File: src/rtl/easyaxi_pkg.sv
`default_nettype none
// ============================================================================
// Module      : easyaxi_pkg
// Description : Shared encodings for the outstanding-slot scheduler: per-slot
//               lifecycle state and scheduler FSM state.
// Revision    : 1.0 - initial release
// ============================================================================
package easyaxi_pkg;

    // Slot lifecycle: allocated -> backend done -> drained by the scheduler
    typedef enum logic [1:0] {
        SLOT_FREE  = 2'd0,
        SLOT_BUSY  = 2'd1,
        SLOT_READY = 2'd2
    } slot_state_e;

    // Scheduler: pick a slot in IDLE, stream its beats in ISSUE
    typedef enum logic [0:0] {
        SCH_IDLE  = 1'b0,
        SCH_ISSUE = 1'b1
    } sched_state_e;

endpackage
`default_nettype wire

File: src/rtl/easyaxi_rr_arb.sv
`default_nettype none
// ============================================================================
// Module      : easyaxi_rr_arb
// Description : Combinational round-robin arbiter. Searches the request
//               vector starting one above the last granted index, wrapping,
//               and reports the first requester found.
// Revision    : 1.0 - initial release
// ============================================================================
module easyaxi_rr_arb #(
    parameter int N = 16
) (
    input  logic [N-1:0]         req,
    input  logic [$clog2(N)-1:0] last_ptr,
    output logic [$clog2(N)-1:0] grant_ptr,
    output logic                 grant_any
);

    localparam int PTR_W = $clog2(N);

    logic [PTR_W-1:0] w_idx;

    // Scan offsets from farthest to nearest so the nearest requester above
    // last_ptr is the final assignment; offset N wraps onto last_ptr itself
    always_comb begin
        grant_ptr = '0;
        grant_any = 1'b0;
        w_idx     = '0;
        for (int k = N; k >= 1; k--) begin
            w_idx = last_ptr + PTR_W'(k);
            if (req[w_idx]) begin
                grant_ptr = w_idx;
                grant_any = 1'b1;
            end
        end
    end

endmodule
`default_nettype wire

File: src/rtl/easyaxi_ost_sched.sv
`default_nettype none
// ============================================================================
// Module      : easyaxi_ost_sched
// Description : Outstanding-transaction slot table with a round-robin
//               response scheduler. Slots are allocated lowest-free-first,
//               marked ready by the backend, and drained one burst at a time
//               when also at the head of their ID ordering.
// Revision    : 1.0 - initial release
// ============================================================================
module easyaxi_ost_sched
    import easyaxi_pkg::*;
#(
    parameter int OST_DEPTH = 16,
    parameter int ID_WIDTH  = 4,
    parameter int LEN_WIDTH = 8
) (
    input  logic                         clk,
    input  logic                         rst,
    input  logic                         alloc_valid,
    output logic                         alloc_ready,
    input  logic [ID_WIDTH-1:0]          alloc_id,
    input  logic [LEN_WIDTH-1:0]         alloc_len,
    output logic [$clog2(OST_DEPTH)-1:0] alloc_ptr,
    input  logic                         done_valid,
    input  logic [$clog2(OST_DEPTH)-1:0] done_ptr,
    input  logic [OST_DEPTH-1:0]         order_bits,
    output logic                         resp_valid,
    input  logic                         resp_ready,
    output logic [$clog2(OST_DEPTH)-1:0] resp_ptr,
    output logic [ID_WIDTH-1:0]          resp_id,
    output logic                         resp_last
);

    localparam int PTR_W = $clog2(OST_DEPTH);

    slot_state_e          r_slot_st  [OST_DEPTH];
    logic [ID_WIDTH-1:0]  r_slot_id  [OST_DEPTH];
    logic [LEN_WIDTH-1:0] r_slot_len [OST_DEPTH];

    sched_state_e         r_fsm;
    sched_state_e         w_fsm_nxt;
    logic [PTR_W-1:0]     r_sel;
    logic [PTR_W-1:0]     r_rr;
    logic [LEN_WIDTH-1:0] r_cnt;

    logic [OST_DEPTH-1:0] w_free_vec;
    logic [OST_DEPTH-1:0] w_ready_vec;
    logic [OST_DEPTH-1:0] w_elig;
    logic [PTR_W-1:0]     w_grant_ptr;
    logic                 w_grant_any;
    logic                 w_alloc_fire;
    logic                 w_grant_take;
    logic                 w_beat_fire;
    logic                 w_last_fire;

    for (genvar gi = 0; gi < OST_DEPTH; gi++) begin : g_slot_vec
        assign w_free_vec[gi]  = (r_slot_st[gi] == SLOT_FREE);
        assign w_ready_vec[gi] = (r_slot_st[gi] == SLOT_READY);
    end

    assign w_elig       = w_ready_vec & order_bits;
    assign alloc_ready  = |w_free_vec;
    assign w_alloc_fire = alloc_valid & alloc_ready;

    // Lowest-index free slot, derived from registered state only so a slot
    // released this cycle is not offered until the next one
    always_comb begin
        alloc_ptr = '0;
        for (int i = OST_DEPTH - 1; i >= 0; i--) begin
            if (w_free_vec[i]) begin
                alloc_ptr = PTR_W'(i);
            end
        end
    end

    easyaxi_rr_arb #(
        .N (OST_DEPTH)
    ) u_rr_arb (
        .req       (w_elig),
        .last_ptr  (r_rr),
        .grant_ptr (w_grant_ptr),
        .grant_any (w_grant_any)
    );

    // Slot table: alloc, done and free always target slots in different
    // states, so the three updates never collide on one slot
    always_ff @(posedge clk) begin
        if (rst) begin
            for (int i = 0; i < OST_DEPTH; i++) begin
                r_slot_st[i]  <= SLOT_FREE;
                r_slot_id[i]  <= '0;
                r_slot_len[i] <= '0;
            end
        end else begin
            for (int i = 0; i < OST_DEPTH; i++) begin
                if (w_alloc_fire && (alloc_ptr == PTR_W'(i))) begin
                    r_slot_st[i]  <= SLOT_BUSY;
                    r_slot_id[i]  <= alloc_id;
                    r_slot_len[i] <= alloc_len;
                end else if (done_valid && (done_ptr == PTR_W'(i)) &&
                             (r_slot_st[i] == SLOT_BUSY)) begin
                    r_slot_st[i] <= SLOT_READY;
                end else if (w_last_fire && (r_sel == PTR_W'(i))) begin
                    r_slot_st[i] <= SLOT_FREE;
                end
            end
        end
    end

    // Scheduler state register
    always_ff @(posedge clk) begin
        if (rst) begin
            r_fsm <= SCH_IDLE;
        end else begin
            r_fsm <= w_fsm_nxt;
        end
    end

    // Scheduler next state and handshake decode
    always_comb begin
        w_fsm_nxt    = r_fsm;
        resp_valid   = 1'b0;
        w_grant_take = 1'b0;
        w_beat_fire  = 1'b0;
        w_last_fire  = 1'b0;
        case (r_fsm)
            SCH_IDLE: begin
                if (w_grant_any) begin
                    w_grant_take = 1'b1;
                    w_fsm_nxt    = SCH_ISSUE;
                end
            end
            SCH_ISSUE: begin
                resp_valid = 1'b1;
                if (resp_ready) begin
                    w_beat_fire = 1'b1;
                    if (resp_last) begin
                        w_last_fire = 1'b1;
                        w_fsm_nxt   = SCH_IDLE;
                    end
                end
            end
            default: w_fsm_nxt = SCH_IDLE;
        endcase
    end

    // Grant latch, round-robin pointer and beat counter
    always_ff @(posedge clk) begin
        if (rst) begin
            r_sel <= '0;
            r_rr  <= PTR_W'(OST_DEPTH - 1);
            r_cnt <= '0;
        end else if (w_grant_take) begin
            r_sel <= w_grant_ptr;
            r_rr  <= w_grant_ptr;
            r_cnt <= '0;
        end else if (w_beat_fire && !w_last_fire) begin
            r_cnt <= r_cnt + 1'b1;
        end
    end

    assign resp_ptr  = r_sel;
    assign resp_id   = r_slot_id[r_sel];
    assign resp_last = (r_fsm == SCH_ISSUE) && (r_cnt == r_slot_len[r_sel]);

endmodule
`default_nettype wire

File: config.mk
export PLATFORM = ihp-sg13g2
export DESIGN_NAME = easyaxi_ost_sched
export DESIGN_NICKNAME = d
export VERILOG_FILES = /design/src/rtl/easyaxi_pkg.sv /design/src/rtl/easyaxi_rr_arb.sv /design/src/rtl/easyaxi_ost_sched.sv
export SDC_FILE = /design/constraint.sdc
export NUM_CORES = 1
export LEC_CHECK = 0
export BUFFER_PORTS_ARGS = -buffer_cell sg13g2_buf_2
export CAP_MARGIN = 5
export CORE_ASPECT_RATIO = 1.5
export CORE_MARGIN = 20
export CORE_UTILIZATION = 63
export CTS_CLUSTER_SIZE = 8
export DETAILED_ROUTE_END_ITERATION = 12
export HOLD_SLACK_MARGIN = 0.1
export PLACE_DENSITY = 0.83
export SYNTH_ARGS = -nofsm -noshare
export SYNTH_HDL_FRONTEND = slang
export SYNTH_SLANG_ARGS = --single-unit
File: constraint.sdc
create_clock -name clk -period 2.65 [get_ports clk]
set_input_delay 0.1325 -clock clk [delete_from_list [all_inputs] [get_ports clk]]
set_output_delay 0.1325 -clock clk [all_outputs]
set_load 0.05 [all_outputs]
==> flow_metrics.tcl, run 1 <==
set metrics [dict create \
    status "completed" \
    avgSynthCellArea_um2 16.9 \
    fin_skew_ns 0.0106 \
    p_sw_share_pct 23.4 \
    dp_cells 2050 \
    worstPathCellList "nand3b_1 > buf_1 > buf_1 > mux4_1 > a22oi_1 > nand2_1 > a221oi_1 > o21ai_1 > a221oi_1 > o21ai_1 > a221oi_1" \
    p_int_w 0.00886 \
    clk_path_buf_depth 3 \
    wire_per_inst_um 31.7 \
    grt_first_pass_wirelength_mm 102 \
    comb_power_share_pct 27.6 \
    portBuffers 51 \
    maxSlewViolCount 0 \
    yosys-mux-area-fraction_pct 17.4 \
    cp_slowest_stage_delay_ns 0.31 \
    area.growth.synth_to_final_pct 9.59 \
    seq_power_share_pct 45.3 \
    synthXorXnorAreaFrac_pct 1.15 \
    cp.required_ns 2.79 \
    leakagePower_nw 1070 \
    timing.final.crit_period_ns 2.55 \
    grt-ovfl-total 0 \
    drc 0 \
    ant_nets 0 \
    grt_start_max_net_pins 9 \
    synth-main-ff-cell "dfrbpq_1" \
    utilization_pct 70.1 \
    r2r_start "r_slot_st[1][15]" \
    total_power_w 0.0116 \
    ioPinCount 52 \
    hold_class "input port to flip-flop" \
    maxCapViolCount 0 \
    first_iter_violations 1440 \
    die-width_um 219 \
    n_antenna_cell 0 \
    hold_viol 0 \
    startpoint "r_slot_st[1][15]" \
    cp-end-kind "flip-flop" \
    syn_area_um2 30200 \
    yosysUniqueCellTypes 40 \
    worst_pin_slew_ns 0.621 \
    cpMostUsedCell "a221oi_1" \
    worstSkewPairLatency_ns 0.30 \
    cts_sinks 245 \
    p_sw_w 0.00270 \
    reg2reg_to "resp_ptr[3]" \
    dieArea_um2 67500 \
    core_um2 47200 \
    dpl.hpwl_mm 51.2 \
    powerDensity_nw_per_um2 349 \
    htreeDepth 3 \
    start_kind "flip-flop" \
    vias_per_cell 7.06 \
    fin_crit_sh_pct 96.2 \
    cp-endpoint "resp_ptr[3]" \
    synth_cells 1784 \
    grt.total_usage_pct 13.0 \
    synth_compound_gate_area_share_pct 11.8 \
    drt_pass1_iterations 5 \
    stdcell_count 2107 \
    rsz0062_at_grt "false" \
    fin_tns_setup_ns 0 \
    synthSimpleGateAreaFrac_pct 19.4 \
    die_h_um 308 \
    yosys-top-cells-area "dfrbpq_1 40%, mux4_1 13%, a21oi_1 6.4%, nand2_1 6.0%, mux2_1 4.0%" \
    initial_core_util_pct 64.0 \
    r2r_slack_ns 0.1 \
    grt_antenna_before_repair 0 \
    r2r_cells 11 \
    hold_ws_ns 0.132 \
    cp.arrival_ns 2.69 \
    ys_seq_area_share_pct 39.7 \
    synth_comb_area_leader "simple AND/OR/NAND/NOR gates" \
    maxSlewHeadroom_pct 75.2 \
    drv_fanout 0 \
    peakVddDrop_v 0.0105 \
    ys_ff_latch 245 \
    hp-start "resp_ready" \
    rows 70 \
    wl_metal2_mm 34.7 \
    cts_root_buffer "buf_8" \
    tritoncts "built" \
    cp_max_fo 7 \
    wl_mm 66.8 \
    clockPowerShare_pct 27.1 \
    path_clk_slew_ns 0.03 \
    synth_warnings 1 \
    metal3_length_mm 24.4 \
    layout-drive-gt1-share_pct 7.21 \
    setup_violations 0 \
    grt_pass1_vias 14100 \
    place_congestion 0.594 \
    route.vias.total 14900 \
    fmax_mhz 392 \
    critPathKind "flip-flop to flip-flop" \
    metal4_length_mm 7.75 \
    synth.top_cell.area_share_pct 39.7 \
    cts_buffers 40 \
    yosys.area.top_type "dfrbpq_1" \
    well_tap_count 0 \
    slowest_stage "a221oi_1" \
    num-nets-final 2144 \
    fillCellCount 2153 \
]
per-stage QoR:
step                setup WS [ns]  area [um2]
floorplan                   0.661       32000
global placement            0.231       31200
detailed placement          0.115       31200
CTS                         0.109       33000
global route              0.00269       33100
finish                     0.0998       33100
what timing repair did:
| action | 4_1_cts | 5_1_grt |
|---|---|---|
| hold buffers | 11 | 1 |
| setup buffers | 0 | 3 |
| endpoints found under the setup margin | 0 | 14 |
| hold endpoints to repair | 19 | 1 |
| gates resized for setup | 0 | 1 |
synthesized netlist by cell type (20+ instances only):
library cell and count:
and2_1 61, nor2_1 106, buf_1 105, buf_4 35, mux2_1 67, a21oi_1 213
or2_1 25, nand2_1 248, o21ai_1 99, inv_1 36, nand3_1 45, mux4_1 106
nand3b_1 20, buf_2 61, buf_8 40, dfrbpq_1 245, nor4_1 23, a221oi_1 24
nand2b_1 71
cells in the final DEF, fill, tap and decap left out, types with 71 or more instances in the layout:
master,Yosys,final
a21oi_1,213,213
o21ai_1,99,99
nand2_1,248,248
dfrbpq_1,245,245
buf_1,105,190
nor2_1,106,106
nand2b_1,71,71
mux4_1,106,106
buf_2,61,74
tiehi,1,245
routing by layer:
| layer | global-route usage, % | part of all wire, % | vias up |
|---|---|---|---|
| Metal5 | 0 | 0.099 | - |
| Metal4 | 2.20 | 12 | 13 |
| Metal2 | 36.1 | 52 | 6961 |
| Metal3 | 16.4 | 36 | 997 |
| Metal1 | - | - | 6895 |
how the worst min path moves through the flow:
stage	slack (ns)	depth (start not counted)	endpoint
4_1_cts	0.10	3	r_slot_len[13][5]
3_5_place_dp	0.29	2	r_slot_len[2][5]
6_report	0.13	4	r_cnt[0]
3_3_place_gp	0.29	2	r_slot_id[1][1]
2_1_floorplan	0.28	2	r_slot_id[6][0]
5_1_grt	0.11	3	r_slot_len[12][3]
layout make-up:
class,count,area (um2),share of cell area [%]
Inverter,44,258,0.778
Sequential cell,245,12000,36.2
Timing Repair Buffer,282,2390,7.21
Clock buffer,42,1690,5.09
Tie cell,245,1780,5.37
Multi-Input combinational cell,1249,15000,45.3
power groups by stage:
stage               clock (W)  sequential [W]  combinational, W
CTS                   0.00312         0.00525           0.00312
detailed placement          0         0.00529           0.00309
finish                0.00313         0.00524           0.00319
floorplan                   0         0.00525           0.00277
global placement            0         0.00528           0.00303
global route          0.00324         0.00525           0.00335
sequential cells by signal, indices dropped and copies added, names as in the netlist, named ones only:
register and cells:
r_slot_len 128, r_slot_id 64, r_slot_st 32, r_cnt 8
resp_ptr 4, r_rr 4, r_fsm 1
worst max-delay path: cells and delay by family (launching register included):
kind	cells	cell delay, ns
muxes	1	0.19
and+or+nand+nor	2	0.48
buffers and inverters	2	0.35
AOI/OAI and AO/OA	6	1.18
DFF	1	0.21
cells by family after synthesis:
logic type,Yosys count
other,1
muxes,173
AOI/OAI and AO/OA,368
xor gates and xnor gates,24
buffers and inverters,289
DFF,245
and+or+nand+nor,684
Note: power is estimated with default switching activity, not from simulation.
==> run 2: changes to the inputs <==
--- a/config.mk
+++ b/config.mk
@@ -7,13 +7,15 @@
 export LEC_CHECK = 0
 export BUFFER_PORTS_ARGS = -buffer_cell sg13g2_buf_2
 export CAP_MARGIN = 5
+export CELL_PAD_IN_SITES_DETAIL_PLACEMENT = 0
+export CELL_PAD_IN_SITES_GLOBAL_PLACEMENT = 1
 export CORE_ASPECT_RATIO = 1.5
 export CORE_MARGIN = 20
-export CORE_UTILIZATION = 63
+export CORE_UTILIZATION = 52
 export CTS_CLUSTER_SIZE = 8
 export DETAILED_ROUTE_END_ITERATION = 12
 export HOLD_SLACK_MARGIN = 0.1
-export PLACE_DENSITY = 0.83
+export PLACE_DENSITY_LB_ADDON = 0.1
 export SYNTH_ARGS = -nofsm -noshare
 export SYNTH_HDL_FRONTEND = slang
 export SYNTH_SLANG_ARGS = --single-unit
==> flow_metrics.tcl, run 2 (same netlist as run 1, synthesis figures left out) <==
set metrics [dict create \
    place_congestion 0.532 \
    powerDensity_nw_per_um2 356 \
    maxSlewHeadroom_pct 71.6 \
    fin_tns_setup_ns 0 \
    path_clk_slew_ns 0.02 \
    initial_core_util_pct 52.9 \
    timing.final.ws_setup_ns 0.146 \
    seq_power_share_pct 44.4 \
    final_common_cell "nand2_1" \
    route.vias.total 14100 \
    die_h_um 335 \
    cp_top_family "buffers and inverters" \
    timing.final.crit_period_ns 2.50 \
    hold_viol 0 \
    r2r_start "r_rr[1]" \
    dp_cells 2059 \
    cp.required_ns 2.52 \
    fmax_mhz 399 \
    grt-ovfl-total 0 \
    final_cell_mix "248 x nand2_1, 245 x dfrbpq_1, 245 x tiehi" \
    leakagePower_nw 1650 \
    hp-start "alloc_len[6]" \
    grt_pass1_vias 13700 \
    ant_nets 0 \
    p_sw_w 0.00273 \
    r2r_cells 12 \
    place_ws_ns 0.223 \
    critPathBufInv 7 \
    cp_slowest_stage_delay_ns 0.31 \
    grt_first_pass_wirelength_mm 103 \
    well_tap_count 0 \
    cp_max_fo 8 \
    comb_power_share_pct 26.7 \
    cp-end-kind "output port" \
    reg2reg_to "resp_ptr[2]" \
    cts_buffers 40 \
    hold_path_depth 3 \
    r2r_slack_ns 0.20 \
    setup_violations 0 \
    top_regs "r_slot_len: 128 flops, r_slot_id: 64 flops, r_slot_st: 32 flops" \
    grt_start_max_net_pins 9 \
    area.growth.synth_to_final_pct 10.3 \
    critPathKind "flip-flop to output port" \
    rows 77 \
    drt_pass1_iterations 5 \
    cpMostUsedCell "buf_2" \
    grt.total_usage_pct 11.3 \
    cts_sinks 245 \
    htreeDepth 3 \
    rsz0062_at_grt "false" \
    dieArea_um2 79400 \
    top_register "r_slot_len" \
    crit_cells 9 \
    n_antenna_cell 0 \
    p_int_w 0.00913 \
    worst_pin_slew_ns 0.712 \
    fin_skew_ns 0.00643 \
    clk_path_buf_depth 3 \
    p_sw_share_pct 23.0 \
    fin_crit_sh_pct 94.5 \
    vias_per_cell 6.69 \
    holdPathEnd "r_slot_len[12][6]" \
    maxSlewViolCount 0 \
    layout-drive-gt1-share_pct 7.59 \
    wl_mm 68.3 \
    largest_register_ffs 128 \
    num-nets-final 2145 \
    cts_root_buffer "buf_16" \
    grt_antenna_before_repair 0 \
    hold_class "input port to flip-flop" \
    slowest_stage "buf_2" \
    ioPinCount 52 \
    die-width_um 237 \
    dpl.hpwl_mm 54.3 \
    tritoncts "built" \
    cp.arrival_ns 2.37 \
    drv_fanout 0 \
    portBuffers 51 \
    clockPowerShare_pct 28.9 \
    start_kind "flip-flop" \
    peakVddDrop_v 0.00922 \
    first_iter_violations 1117 \
    total_power_w 0.0119 \
    stdcell_count 2108 \
    status "completed" \
    wire_per_inst_um 32.4 \
    core_um2 57100 \
    drc 0 \
    maxCapViolCount 0 \
    worstSkewPairLatency_ns 0.26 \
    worstPathCellList "buf_8 > buf_8 > buf_2 > buf_1 > buf_1 > buf_2 > mux4_1 > mux4_1 > buf_2" \
]
## run 2: power groups by stage
stage	Sequential (W)	Clock, W	Combinational, W
CTS	0.00527	0.00345	0.00313
global route	0.00528	0.00357	0.00335
floorplan	0.00525	0	0.00277
detailed placement	0.00531	0	0.00312
global placement	0.00531	0	0.00311
finish	0.00527	0.00342	0.00317
## run 2: stage by stage
stage | util, % | hold WS, ns | instance area [um2]
2_1_floorplan | - | 0.277 | 32000
3_3_place_gp | 54.8 | 0.287 | 31300
3_5_place_dp | 54.8 | 0.293 | 31300
4_1_cts | 58.3 | 0.112 | 33300
5_1_grt | 58.3 | 0.120 | 33300
6_report | 58.3 | 0.149 | 33300
## run 2: worst min-delay path: stages
cell and delay, ns:
buf_2 0.06, mux2_1 0.11, and2_1 0.07
## run 2: worst max path at each step
stage	to
detailed placement	flip-flop
CTS	resp_id[2]
finish	resp_id[3]
floorplan	r_rr[3]
global placement	r_rr[0]
global route	resp_id[1]
## run 2: what timing repair did
item                                   CTS  global route
gates cloned                             0             0
hold buffers                             5             0
endpoints found under the hold margin   15             0
setup buffers                            0             2
gates resized for setup                  1             2
setup endpoints to repair                2             3
pin swaps                                0             1
## run 2: final cells by class
class	instances	area, um2
multi-input cells	1249	15000
flip-flops and latches	245	12000
repair buffers	283	2410
tie cells	245	1780
clock buffers	42	1880
inverters	44	258
fillers	3042	23800
## run 2: metal layers
metal	wire [um]	share of wire (%)	track usage, %	vias up
Metal3	25300	37	14.9	594
Metal1	-	-	-	6891
Metal4	5330	7.8	0.844	4
Metal2	37600	55	31.2	6622
Metal5	20	0.029	0	-
==> run 3: changes to the inputs <==
--- a/config.mk
+++ b/config.mk
@@ -11,11 +11,12 @@
 export CELL_PAD_IN_SITES_GLOBAL_PLACEMENT = 1
 export CORE_ASPECT_RATIO = 1.5
 export CORE_MARGIN = 20
-export CORE_UTILIZATION = 52
+export CORE_UTILIZATION = 35
 export CTS_CLUSTER_SIZE = 8
 export DETAILED_ROUTE_END_ITERATION = 12
 export HOLD_SLACK_MARGIN = 0.1
 export PLACE_DENSITY_LB_ADDON = 0.1
 export SYNTH_ARGS = -nofsm -noshare
 export SYNTH_HDL_FRONTEND = slang
+export SYNTH_HIERARCHICAL = 1
 export SYNTH_SLANG_ARGS = --single-unit
==> flow_metrics.tcl, run 3 <==
set metrics [dict create \
    status "completed" \
    wl_metal2_mm 39.0 \
    comb_power_share_pct 10.6 \
    cp_max_fo 8 \
    maxCapViolCount 0 \
    seqCellArea_um2 12000 \
    fin_skew_ns 0.0109 \
    cp.arrival_ns 2.61 \
    die-width_um 273 \
    rsz0062_at_grt "false" \
    timing.final.crit_period_ns 2.48 \
    p_sw_w 0.00177 \
    drc 0 \
    hold_class "input port to flip-flop" \
    die_h_um 389 \
    path_clk_slew_ns 0.03 \
    grt-ovfl-total 0 \
    synthTopCellsByCount "245 x dfrbpq_1, 206 x mux2_1, 145 x and2_1, 144 x a21oi_1, 141 x nand2_1" \
    avgSynthCellArea_um2 17.7 \
    metal3_length_mm 27.3 \
    tritoncts "built" \
    fin_tns_setup_ns 0 \
    route.vias.total 12600 \
    powerDensity_nw_per_um2 291 \
    fillCellCount 4959 \
    hold_viol 0 \
    well_tap_count 0 \
    vias_per_cell 6.22 \
    peakVddDrop_v 0.00553 \
    yosysUniqueCellTypes 41 \
    setup_violations 0 \
    synth-main-ff-cell "dfrbpq_1" \
    start_kind "flip-flop" \
    final_common_cell "tiehi" \
    fmax_mhz 403 \
    cts_root_buffer "buf_16" \
    synth.top_cell.area_share_pct 42.2 \
    ys_ff_latch 245 \
    dpl.hpwl_mm 53.5 \
    area.growth.synth_to_final_pct 15.8 \
    yosys-mux-area-fraction_pct 21.5 \
    clockPowerShare_pct 36.1 \
    cts_buffers 40 \
    hold_ws_ns 0.151 \
    fin_crit_sh_pct 93.5 \
    startpoint "r_rr[1]" \
    top_regs "r_slot_len: 128 flops, r_slot_id: 64 flops, r_slot_st: 32 flops" \
    p_int_w 0.00781 \
    critPathKind "flip-flop to flip-flop" \
    maxSlewHeadroom_pct 79.0 \
    num-nets-final 2058 \
    dieArea_um2 106000 \
    place_congestion 0.475 \
    yosys.area.top_type "dfrbpq_1" \
    rows 91 \
    r2r_start "r_rr[1]" \
    cp.required_ns 2.78 \
    grt_antenna_before_repair 0 \
    yosys-top-cells-area "dfrbpq_1 42%, mux2_1 13%, mux4_1 8.2%, and2_1 4.6%, a21oi_1 4.6%" \
    grt_first_pass_wirelength_mm 101 \
    yosysMostFrequentCell "dfrbpq_1" \
    drt_pass1_iterations 4 \
    ys_seq_area_share_pct 42.2 \
    synth_comb_area_leader "multiplexers" \
    maxSlewViolCount 0 \
    synthXorXnorAreaFrac_pct 1.38 \
    portBuffers 51 \
    ant_nets 0 \
    n_antenna_cell 0 \
    layout-drive-gt1-share_pct 8.66 \
    synth_warnings 4 \
    top_register "r_slot_len" \
    multiInputGateArea_um2 14400 \
    grt_pass1_vias 12900 \
    metal4_length_mm 2.11 \
    seq_power_share_pct 53.2 \
    grt.total_usage_pct 8.45 \
    syn_area_um2 28400 \
    initial_core_util_pct 35.6 \
    synth_compound_gate_area_share_pct 8.31 \
    synthSimpleGateAreaFrac_pct 19.5 \
    grt_start_max_net_pins 9 \
    synth_cells 1603 \
    worstSkewPairLatency_ns 0.27 \
    leakagePower_nw 3090 \
    htreeDepth 3 \
    clk_path_buf_depth 3 \
    largest_register_ffs 128 \
    wl_mm 68.4 \
    first_iter_violations 628 \
    core_um2 79900 \
    cp-end-kind "flip-flop" \
    final_cell_mix "245 x tiehi, 243 x dfrbpq_1, 204 x mux2_1" \
    worst_pin_slew_ns 0.526 \
    p_sw_share_pct 18.5 \
    hp-start "alloc_len[5]" \
    ioPinCount 52 \
    drv_fanout 0 \
    cts_sinks 245 \
    wire_per_inst_um 33.8 \
]
[run 3: per-layer routing]
layer / global-route usage, % / vias to the layer above / share of wire, %
Metal4: 0.139 / 0 / 3.1
Metal3: 12.2 / 284 / 40
Metal2: 22.4 / 5852 / 57
Metal5: 0 / - / 0
Metal1: - / 6435 / -
[run 3: metrics by stage]
step	utilization (%)	total power, W	cells	cell area [um2]	setup WS [ns]
final	41.2	0.00958	2021	32900	0.171
after global routing	41.2	0.00985	2021	32900	0.000881
after CTS	41.0	0.00963	2013	32800	0.00275
after detailed placement	38.6	0.00615	1965	30800	0.0586
after global placement	38.6	0.00616	1965	30800	0.00184
after floorplan	-	0.00592	1847	30200	0.486
[run 3: final timing paths]
check / to / slack (ns) / cells past startpoint
setup / recovery: flip-flop / 0.17 / 15
hold / removal: r_slot_len[1][5] / 0.15 / 3
setup reg to reg: flip-flop / 0.17 / 15
hold reg to reg: r_slot_len[8][6] / 0.30 / 2
[run 3: cell families (layout without fill, tap and decap cells)]
kind of cell | after synthesis | in the layout
DFF | 245 | 245
buffers and inverters | 205 | 379
AOI/OAI and AO/OA | 243 | 243
and+or+nand+nor | 612 | 612
muxes | 270 | 270
xor gates and xnor gates | 27 | 27
other | 1 | 245
[run 3: power groups by stage]
stage	combinational (W)	sequential (W)	clock, W
final	0.00102	0.00510	0.00346
after global routing	0.00111	0.00510	0.00364
after CTS	0.00102	0.00510	0.00351
after detailed placement	0.00101	0.00514	0
after global placement	0.00101	0.00514	0
after floorplan	0.000789	0.00513	0
[run 3: cell type report]
class,count,area share (%)
sequential,245,36.5
clock buffer,42,5.73
inverter,58,0.987
timing repair buffer,279,7.49
tie,245,5.41
multi-input combinational,1152,43.9
[run 3: worst max-delay path, stage by stage (launching register included)]
cell and delay, ns:
dfrbpq_1 0.23, buf_8 0.11, buf_2 0.14, buf_2 0.14, mux2_1 0.17, mux2_1 0.12, a221oi_1 0.14, buf_2 0.13
o21ai_1 0.14, a22oi_1 0.21, a22oi_1 0.12, a221oi_1 0.24, nor4_1 0.10, nor2_1 0.11, nand2_1 0.14, a21oi_1 0.12
[run 3: what timing repair did]
item | CTS | global route
endpoints found under the setup margin | 0 | 12
gates resized for setup | 0 | 12
endpoints found under the hold margin | 16 | 1
setup buffers | 0 | 7
hold buffers | 6 | 1
